--- src/rtl/alu_with_memory_if.sv ---
// Operation bus between the test program (master) and alu_with_memory (slave).
// Request fields are sampled on the clock edge; response fields are registered.
interface alu_with_memory_if #(
    parameter int DATA_W = 8,
    parameter int ADDR_W = 4
);
    logic              en;
    logic [3:0]        op;
    logic [ADDR_W-1:0] addr_a;
    logic [ADDR_W-1:0] addr_b;
    logic [ADDR_W-1:0] addr_d;
    logic [DATA_W-1:0] data_in;
    logic [DATA_W-1:0] result;
    logic              carry;
    logic              zero;
    logic              valid_out;

    modport master (
        output en, op, addr_a, addr_b, addr_d, data_in,
        input  result, carry, zero, valid_out
    );

    modport slave (
        input  en, op, addr_a, addr_b, addr_d, data_in,
        output result, carry, zero, valid_out
    );
endinterface

--- src/rtl/alu_with_memory.sv ---
// Single-cycle ALU over a small register memory: each accepted op reads up to two
// words, computes a result and optionally stores it back, all at one clock edge.
module alu_with_memory #(
    parameter int DATA_W = 8,
    parameter int ADDR_W = 4,
    parameter int DEPTH  = 16
) (
    input  logic                clk,
    input  logic                rst,
    alu_with_memory_if.slave    inf
);
    localparam logic [3:0] OP_NOP   = 4'h0;
    localparam logic [3:0] OP_WRITE = 4'h1;
    localparam logic [3:0] OP_READ  = 4'h2;
    localparam logic [3:0] OP_ADD   = 4'h3;
    localparam logic [3:0] OP_SUB   = 4'h4;
    localparam logic [3:0] OP_AND   = 4'h5;
    localparam logic [3:0] OP_OR    = 4'h6;
    localparam logic [3:0] OP_XOR   = 4'h7;
    localparam logic [3:0] OP_NOT   = 4'h8;
    localparam logic [3:0] OP_SHL   = 4'h9;
    localparam logic [3:0] OP_SHR   = 4'hA;
    localparam logic [3:0] OP_INC   = 4'hB;
    localparam logic [3:0] OP_DEC   = 4'hC;
    localparam logic [3:0] OP_CMP   = 4'hD;

    localparam logic [DATA_W:0] ONE_EXT = (DATA_W+1)'(1);

    logic [DEPTH-1:0][DATA_W-1:0] mem_q;
    logic [DATA_W-1:0]            result_q, result_d;
    logic                         carry_q, carry_d;
    logic                         zero_q, zero_d;
    logic                         valid_q;

    logic [DATA_W-1:0] opa, opb;
    logic [DATA_W:0]   ext;
    logic              upd;
    logic              wr_en;

    // Operands come from pre-edge contents, so a same-edge write is never forwarded.
    assign opa = mem_q[inf.addr_a];
    assign opb = mem_q[inf.addr_b];

    always_comb begin
        result_d = result_q;
        carry_d  = carry_q;
        zero_d   = zero_q;
        ext      = '0;
        upd      = 1'b1;
        wr_en    = 1'b1;
        unique case (inf.op)
            OP_WRITE: begin
                result_d = inf.data_in;
                carry_d  = 1'b0;
            end
            OP_READ: begin
                result_d = opa;
                carry_d  = 1'b0;
                wr_en    = 1'b0;
            end
            OP_ADD: begin
                ext      = {1'b0, opa} + {1'b0, opb};
                result_d = ext[DATA_W-1:0];
                carry_d  = ext[DATA_W];
            end
            OP_SUB, OP_CMP: begin
                // Borrow out of the extended subtraction equals (A < B).
                ext      = {1'b0, opa} - {1'b0, opb};
                result_d = ext[DATA_W-1:0];
                carry_d  = ext[DATA_W];
                wr_en    = (inf.op == OP_SUB);
            end
            OP_AND: begin
                result_d = opa & opb;
                carry_d  = 1'b0;
            end
            OP_OR: begin
                result_d = opa | opb;
                carry_d  = 1'b0;
            end
            OP_XOR: begin
                result_d = opa ^ opb;
                carry_d  = 1'b0;
            end
            OP_NOT: begin
                result_d = ~opa;
                carry_d  = 1'b0;
            end
            OP_SHL: begin
                result_d = {opa[DATA_W-2:0], 1'b0};
                carry_d  = opa[DATA_W-1];
            end
            OP_SHR: begin
                result_d = {1'b0, opa[DATA_W-1:1]};
                carry_d  = opa[0];
            end
            OP_INC: begin
                ext      = {1'b0, opa} + ONE_EXT;
                result_d = ext[DATA_W-1:0];
                carry_d  = ext[DATA_W];
            end
            OP_DEC: begin
                ext      = {1'b0, opa} - ONE_EXT;
                result_d = ext[DATA_W-1:0];
                carry_d  = ext[DATA_W];
            end
            default: begin
                upd   = 1'b0;
                wr_en = 1'b0;
            end
        endcase
        if (upd) zero_d = (result_d == '0);
    end

    always_ff @(posedge clk or negedge rst) begin
        if (!rst) begin
            mem_q    <= '0;
            result_q <= '0;
            carry_q  <= 1'b0;
            zero_q   <= 1'b0;
            valid_q  <= 1'b0;
        end else if (inf.en) begin
            valid_q  <= 1'b1;
            result_q <= result_d;
            carry_q  <= carry_d;
            zero_q   <= zero_d;
            if (wr_en) mem_q[inf.addr_d] <= result_d;
        end else begin
            valid_q  <= 1'b0;
        end
    end

    assign inf.result    = result_q;
    assign inf.carry     = carry_q;
    assign inf.zero      = zero_q;
    assign inf.valid_out = valid_q;
endmodule

--- src/flat_wrapper.sv ---
// flat-port wrapper written by rule: the top's interface ports become plain ports
module alu_with_memory_flat 
#(
    parameter int DATA_W = 8,
    parameter int ADDR_W = 4,
    parameter int DEPTH  = 16
)
  (clk, rst, inf_en, inf_op, inf_addr_a, inf_addr_b, inf_addr_d, inf_data_in, inf_result, inf_carry, inf_zero, inf_valid_out);
  alu_with_memory_if #(.DATA_W(DATA_W), .ADDR_W(ADDR_W)) inf_i ();
  input  logic clk;
  input  logic rst;
  input wire logic [$bits(inf_i.en)-1:0] inf_en;
  input wire logic [$bits(inf_i.op)-1:0] inf_op;
  input wire logic [$bits(inf_i.addr_a)-1:0] inf_addr_a;
  input wire logic [$bits(inf_i.addr_b)-1:0] inf_addr_b;
  input wire logic [$bits(inf_i.addr_d)-1:0] inf_addr_d;
  input wire logic [$bits(inf_i.data_in)-1:0] inf_data_in;
  output wire logic [$bits(inf_i.result)-1:0] inf_result;
  output wire logic [$bits(inf_i.carry)-1:0] inf_carry;
  output wire logic [$bits(inf_i.zero)-1:0] inf_zero;
  output wire logic [$bits(inf_i.valid_out)-1:0] inf_valid_out;
  assign inf_i.en = inf_en;
  assign inf_i.op = inf_op;
  assign inf_i.addr_a = inf_addr_a;
  assign inf_i.addr_b = inf_addr_b;
  assign inf_i.addr_d = inf_addr_d;
  assign inf_i.data_in = inf_data_in;
  assign inf_result = inf_i.result;
  assign inf_carry = inf_i.carry;
  assign inf_zero = inf_i.zero;
  assign inf_valid_out = inf_i.valid_out;
  alu_with_memory #(.DATA_W(DATA_W), .ADDR_W(ADDR_W), .DEPTH(DEPTH)) u_core (.clk(clk), .rst(rst), .inf(inf_i));
endmodule
--- config.mk ---
export PLATFORM = ihp-sg13g2
export DESIGN_NAME = alu_with_memory_flat
export DESIGN_NICKNAME = d
export VERILOG_FILES = /design/src/rtl/alu_with_memory_if.sv /design/src/rtl/alu_with_memory.sv /design/src/flat_wrapper.sv
export SDC_FILE = /design/constraint.sdc
export NUM_CORES = 1
export LEC_CHECK = 0
export ABC_AREA = 1
export BUFFER_PORTS_ARGS = -buffer_cell sg13g2_buf_4
export CAP_MARGIN = 20
export CORE_UTILIZATION = 60
export DETAILED_ROUTE_END_ITERATION = 12
export GPL_TIMING_DRIVEN = 0
export PLACE_DENSITY = 0.83
export SLEW_MARGIN = 40
export SYNTH_ARGS = -nofsm -noshare
export SYNTH_HDL_FRONTEND = slang
export SYNTH_SLANG_ARGS = --single-unit
--- constraint.sdc ---
create_clock -name clk -period 5.85 [get_ports clk]
set_input_delay 0.585 -clock clk [delete_from_list [all_inputs] [get_ports clk]]
set_output_delay 0.585 -clock clk [all_outputs]
set_load 0.005 [all_outputs]
======== Word level (Yosys, flattened, before mapping) ========
Cells that the tools add are included.
W data, S select, Z words.
operators by class
  $add $sub $neg .......................... 4
  order comparisons ....................... 4
  equality and inequality tests ........... 13
  muxes and demuxes ....................... 12
  bitwise gates (word level) .............. 4
  reductions and logical operators ........ 10
operator list
  kind                   count
  $bwmux W128            1
  $pmux W8 S12           1
  $bmux W8 S4            2
  $demux W8 S4           1
  $eq A4 B4 Y1 const B   6
  $mux W8                3
  $eq A4 B3 Y1 const B   4
  $lt A4 B5 Y1 const B   3
  $reduce_or A13 Y1      1
  $reduce_or A10 Y1      1
  $add A8 B1 Y9 const B  1
  $add A8 B8 Y9          1
  $sub A8 B1 Y9 const B  1
  $sub A8 B8 Y9          1
  $and A8 B8 Y8          1
  $eq A4 B2 Y1 const B   2
  $logic_not A8 Y1       1
  $not A8 Y8             1
  $or A8 B8 Y8           1
  $xor A8 B8 Y8          1
  $pmux W1 S7            1
  $reduce_bool A7 Y1     1
  $reduce_and A2 Y1      3
  $reduce_or A6 Y1       1
  other kinds (6)        7
storage, ports and cells
  flip-flop bits (word level) ............. 139
  input bits .............................. 27
  output and inout bits ................... 11
  word-level logic and storage cells ...... 67

======== Longest topological paths before layout ========
  depth after elaboration ................. 5
  depth in mapped cells ................... 30
  depth with buffers taken out ............ 27

======== Least setup slack after synthesis ========
OpenSTA, ideal clock, no wires.
  path kind ............................... input port to flip-flop
  start point ............................. in inf_addr_b[2]
  end point ............................... reg u_core.mem_q[63] in the netlist's numbering
  setup time .............................. 0.120 ns
  arrival time ............................ 2.301 ns
  required time ........................... 5.730 ns
  path slack .............................. 3.429 ns
  cell stages on the path ................. 24
  path buffers ............................ 9
  cell sequence ........................... buf_16 -> buf_16 -> buf_16 -> buf_16 -> buf_8 -> buf_16 -> buf_8 -> o21ai_1 -> a21oi_1 -> nand2_1 -> nand3_1 -> nand2_2 -> nand2_1 -> nand2_1 -> inv_1 -> a22oi_1 -> and2_1 -> o21ai_1 -> a21oi_1 -> nand3_1 -> buf_8 -> buf_16 -> nand2_2 -> nand2_2
between the ends
  word-level cells in the longest chain between the ends .. 5
  elaborated cells between the ends (all ways) .. 9
  classes of those cells .................. add/sub (2); mux (4); bitwise (3)
ends and longest elaborated chain
  item                                         line                    RTL
  from (decl)                                  flat_wrapper.sv:15      input wire logic [$bits(inf_i.addr_b)-1:0] inf_addr_b;
  $bmux W8 S4 *                                alu_with_memory.sv:42   assign opb = mem_q[inf.addr_b];
  $mux W8 (implied by the code) *              alu_with_memory.sv:42
  $sub A8 B8 Y9, or another cell as far along  alu_with_memory.sv:68   ext = {1'b0, opa} - {1'b0, opb};
  $pmux W8 S12 *                               alu_with_memory.sv:51   unique case (inf.op)
  $bwmux W128 *                                alu_with_memory.sv:127  if (wr_en) mem_q[inf.addr_d] <= result_d;
  to (signal, indexed assignment)              alu_with_memory.sv:127
  to (decl)                                    alu_with_memory.sv:29   logic [DEPTH-1:0][DATA_W-1:0] mem_q;
Mark *: on every way between the ends. The rest lies on a longest branch, timed or not. The select of a mux whose other input is x is not followed.
A chain may end at the register's enable or synchronous reset.

======== Final worst setup path ========
Ends and elaborated chain as after synthesis.

==> flow_metrics.env <==
export IMPL_max_clock_freq_mhz=226
export IMPL_yosys_warnings=1
export IMPL_numCtsBuffers=49
export IMPL_yosysUniqueCellTypes=35
export IMPL_synth_simple_area_share=0.321
export IMPL_r2r_end="u_core.mem_q[86]"
export IMPL_layout_nets=1591
export IMPL_clock_sinks=139
export IMPL_drv_fanout=1
export IMPL_r2r_cells=27
export IMPL_crit_fanout=8
export IMPL_antenna_cells=0
export IMPL_cts_root_buf="buf_8"
export IMPL_path_buf_inv=17
export IMPL_worstMarginPinSlew_ns=0.709
export IMPL_synth_fp_nets=1407
export IMPL_rrSetupSlack_ns=3.13
export IMPL_fin_tns_setup_ns=0
export IMPL_yosysSeqAreaShare=0.369
export IMPL_crit_path_frequent_cell="buf_1"
export IMPL_layout_drive_gt1_share=0.167
export IMPL_slowest_stage="buf_1"
export IMPL_hold_start="u_core.mem_q[111]"
export IMPL_overflow=0
export IMPL_p_per_area_nw_per_um2=176
export IMPL_grt_pass1_wl_mm=73.9
export IMPL_grt_max_degree=17
export IMPL_fp_dieH_um=210
export IMPL_total_power_mw=3.74
export IMPL_ys_flop_type="dfrbpq_1"
export IMPL_worst_clock_skew_ns=0.0165
export IMPL_maxCapViolations=0
export IMPL_crit_reg2reg_launch="u_core.mem_q[104]"
export IMPL_netlist_area_um2=18500
export IMPL_setup_viol=0
export IMPL_worst_ep_arrival_time_ns=4.68
export IMPL_start_kind="input port"
export IMPL_holdPathEnd="u_core.mem_q[111]"
export IMPL_die_area_um2=44300
export IMPL_synth_cells=1380
export IMPL_critPathMaxStageDelay_ns=0.26
export IMPL_layout_min_cycle_time_ns=4.42
export IMPL_grt_pass1_vias=10300
export IMPL_cts_max_level=5
export IMPL_clock_latency_ns=0.38
export IMPL_core_rowCount=46
export IMPL_cts_resized=0
export IMPL_synth_mux_area_frac=0.00983
export IMPL_gp_congestion=0.517
export IMPL_cts_tree="done"
export IMPL_status="finished, violations left"
export IMPL_required_ns=6.11
export IMPL_avgRoutedWirePerCell_um=31.3
export IMPL_ctsLongestPathBuffers=3
export IMPL_wl_mm=49.3
export IMPL_drv_slew=0
export IMPL_synthXorXnorAreaFrac=0.00314
export IMPL_area_growth_syn_to_layout_pct=14.7
export IMPL_initial_utilization=0.608
export IMPL_p_leak_nw=744
export IMPL_clkSlewWorstSetupHoldPaths_ns=0.03
export IMPL_antenna_found_initial=0
export IMPL_core_area_um2=30400
export IMPL_numPortBuffers=25
export IMPL_avgSynthCellArea_um2=13.4
export IMPL_drt_first_pass_iters=5
export IMPL_min_path_type="reg -> reg"
export IMPL_hpwlAfterDp_mm=38.1
export IMPL_synth_compound_area_frac=0.148
export IMPL_io_pins=38
export IMPL_vias=10900
export IMPL_period_share=0.755
export IMPL_endpoint_kind="register"
export IMPL_hold_path_depth=2
export IMPL_drt_iter0_markers=1103
export IMPL_postCtsHoldBufs=0
export IMPL_cts_setup_buffers=0
export IMPL_violations="fanout limit"
export IMPL_ir_worst_vdd_uv=16000
export IMPL_drc=0
export IMPL_synth_comb_area_leader="simple AND/OR/NAND/NOR gates"
export IMPL_grt_use_total=0.147
export IMPL_antenna_left=0
export IMPL_nWellTaps=0
export IMPL_rsz0062_at_grt="false"
export IMPL_synth_seq_cells=139
export IMPL_die_x_um=210
export IMPL_n_fill_cell=1456
export IMPL_drt_vias_per_instance=6.95
export IMPL_maxSlewHeadroom=0.717
export IMPL_path_delay_family="buffers and inverters"
export IMPL_crit_type="in -> reg"
export IMPL_hold_violations=0
logic make-up (layout without fill, tap and decap cells):
| logic type | Yosys count | count (layout) |
|---|---|---|
| xor gates and xnor gates | 4 | 4 |
| AOI/OAI and AO/OA | 293 | 293 |
| DFF | 139 | 139 |
| and+or+nand+nor | 699 | 699 |
| buffers and inverters | 235 | 428 |
| muxes | 10 | 10 |
stage by stage:
stage	instances	util	hold slack (ns)	area [um2]	worst slack, ns
2_1_floorplan	1380	-	0.272	18500	3.43
3_3_place_gp	1405	0.620	0.286	18800	2.97
3_5_place_dp	1513	0.646	0.288	19600	1.17
4_1_cts	1573	0.697	0.297	21200	1.55
5_1_grt	1573	0.697	0.304	21200	1.29
6_report	1573	0.697	0.296	21200	1.43
registers in the layout, summed over array words and instances (netlist names):
name	flops
u_core.inf.carry	1
u_core.inf.zero	1
u_core.inf.result	8
u_core.inf.valid_out	1
u_core.mem_q	128
cell type report:
| cell class | count | area (um2) | share of cell area |
|---|---|---|---|
| buffer | 88 | 1860 | 0.0878 |
| inverter | 147 | 898 | 0.0424 |
| clock buffer | 49 | 1500 | 0.0710 |
| clock inverter | 11 | 59.9 | 0.00283 |
| timing repair buffer | 133 | 1150 | 0.0542 |
| sequential | 139 | 6810 | 0.322 |
| multi-input combinational | 1006 | 8900 | 0.420 |
synthesized netlist by cell type, types with 7 or more instances:
| library cell | count | area share |
|---|---|---|
| nand2_1 | 269 | 0.11 |
| nand3_1 | 185 | 0.091 |
| o21ai_1 | 147 | 0.072 |
| dfrbpq_1 | 139 | 0.37 |
| inv_1 | 124 | 0.037 |
| a21oi_1 | 122 | 0.060 |
| nor2_1 | 96 | 0.038 |
| nand2_2 | 71 | 0.042 |
| buf_8 | 41 | 0.052 |
| nand2b_1 | 22 | 0.011 |
| buf_1 | 19 | 0.0075 |
| inv_2 | 18 | 0.0071 |
| a22oi_1 | 14 | 0.0082 |
| buf_16 | 12 | 0.029 |
| buf_4 | 12 | 0.0094 |
| mux2_1 | 10 | 0.0098 |
| nor3_1 | 10 | 0.0049 |
| nor2_2 | 9 | 0.0053 |
| nor2b_1 | 9 | 0.0044 |
| nor3_2 | 7 | 0.0062 |
placed cells by master (no fill, tap or decap), types with 10 or more instances in the layout:
master / synthesis / routed
a21oi_1: 122 / 122
a22oi_1: 14 / 14
buf_1: 19 / 127
buf_16: 12 / 28
buf_4: 12 / 37
buf_8: 41 / 74
dfrbpq_1: 139 / 139
inv_1: 124 / 135
inv_2: 18 / 18
mux2_1: 10 / 10
nand2_1: 269 / 269
nand2_2: 71 / 71
nand2b_1: 22 / 22
nand3_1: 185 / 185
nor2_1: 96 / 96
nor3_1: 10 / 10
o21ai_1: 147 / 147
per-layer routing:
metal / vias to the layer above / track usage / wire [um]
Metal5: - / 0 / 158
Metal2: 5001 / 0.356 / 21300
Metal3: 878 / 0.228 / 21600
Metal4: 25 / 0.0202 / 6290
Metal1: 5030 / - / -
where the power goes:
group | switching [mW] | internal (mW) | total, mW
combinational | 0.480 | 0.308 | 0.788
sequential | 0.114 | 1.64 | 1.76
clock | 0.373 | 0.816 | 1.19
worst max-delay path by stage:
stage,end,start,cells after the start
floorplan,u_core.mem_q[63],inf_addr_b[2],24
global placement,u_core.mem_q[17],inf_op[1],12
detailed placement,u_core.mem_q[63],inf_addr_b[2],32
CTS,u_core.mem_q[63],inf_addr_b[2],32
global route,u_core.mem_q[95],inf_addr_b[2],32
finish,u_core.mem_q[63],inf_addr_b[2],32
worst reg2reg max path, stage delays in order, from the launching register on:
cell      delay (ns)
dfrbpq_1        0.16
inv_1           0.08
a21oi_1         0.08
o21ai_1         0.06
nand3_1         0.12
nand3_1         0.11
nand2_2         0.18
inv_1           0.14
nand2_2         0.08
nand2_2         0.06
nand2_2         0.05
nand2_2         0.05
nand2_2         0.05
nand2_2         0.05
nand2_2         0.05
nand2_2         0.04
nand2_2         0.06
nand2_2         0.05
nand2_2         0.06
nand2_2         0.05
nand3_1         0.08
nand3_1         0.06
buf_4           0.10
buf_1           0.18
buf_4           0.16
buf_1           0.19
nand2_1         0.13
o21ai_1         0.07
Power figures use the tool's default switching activity.
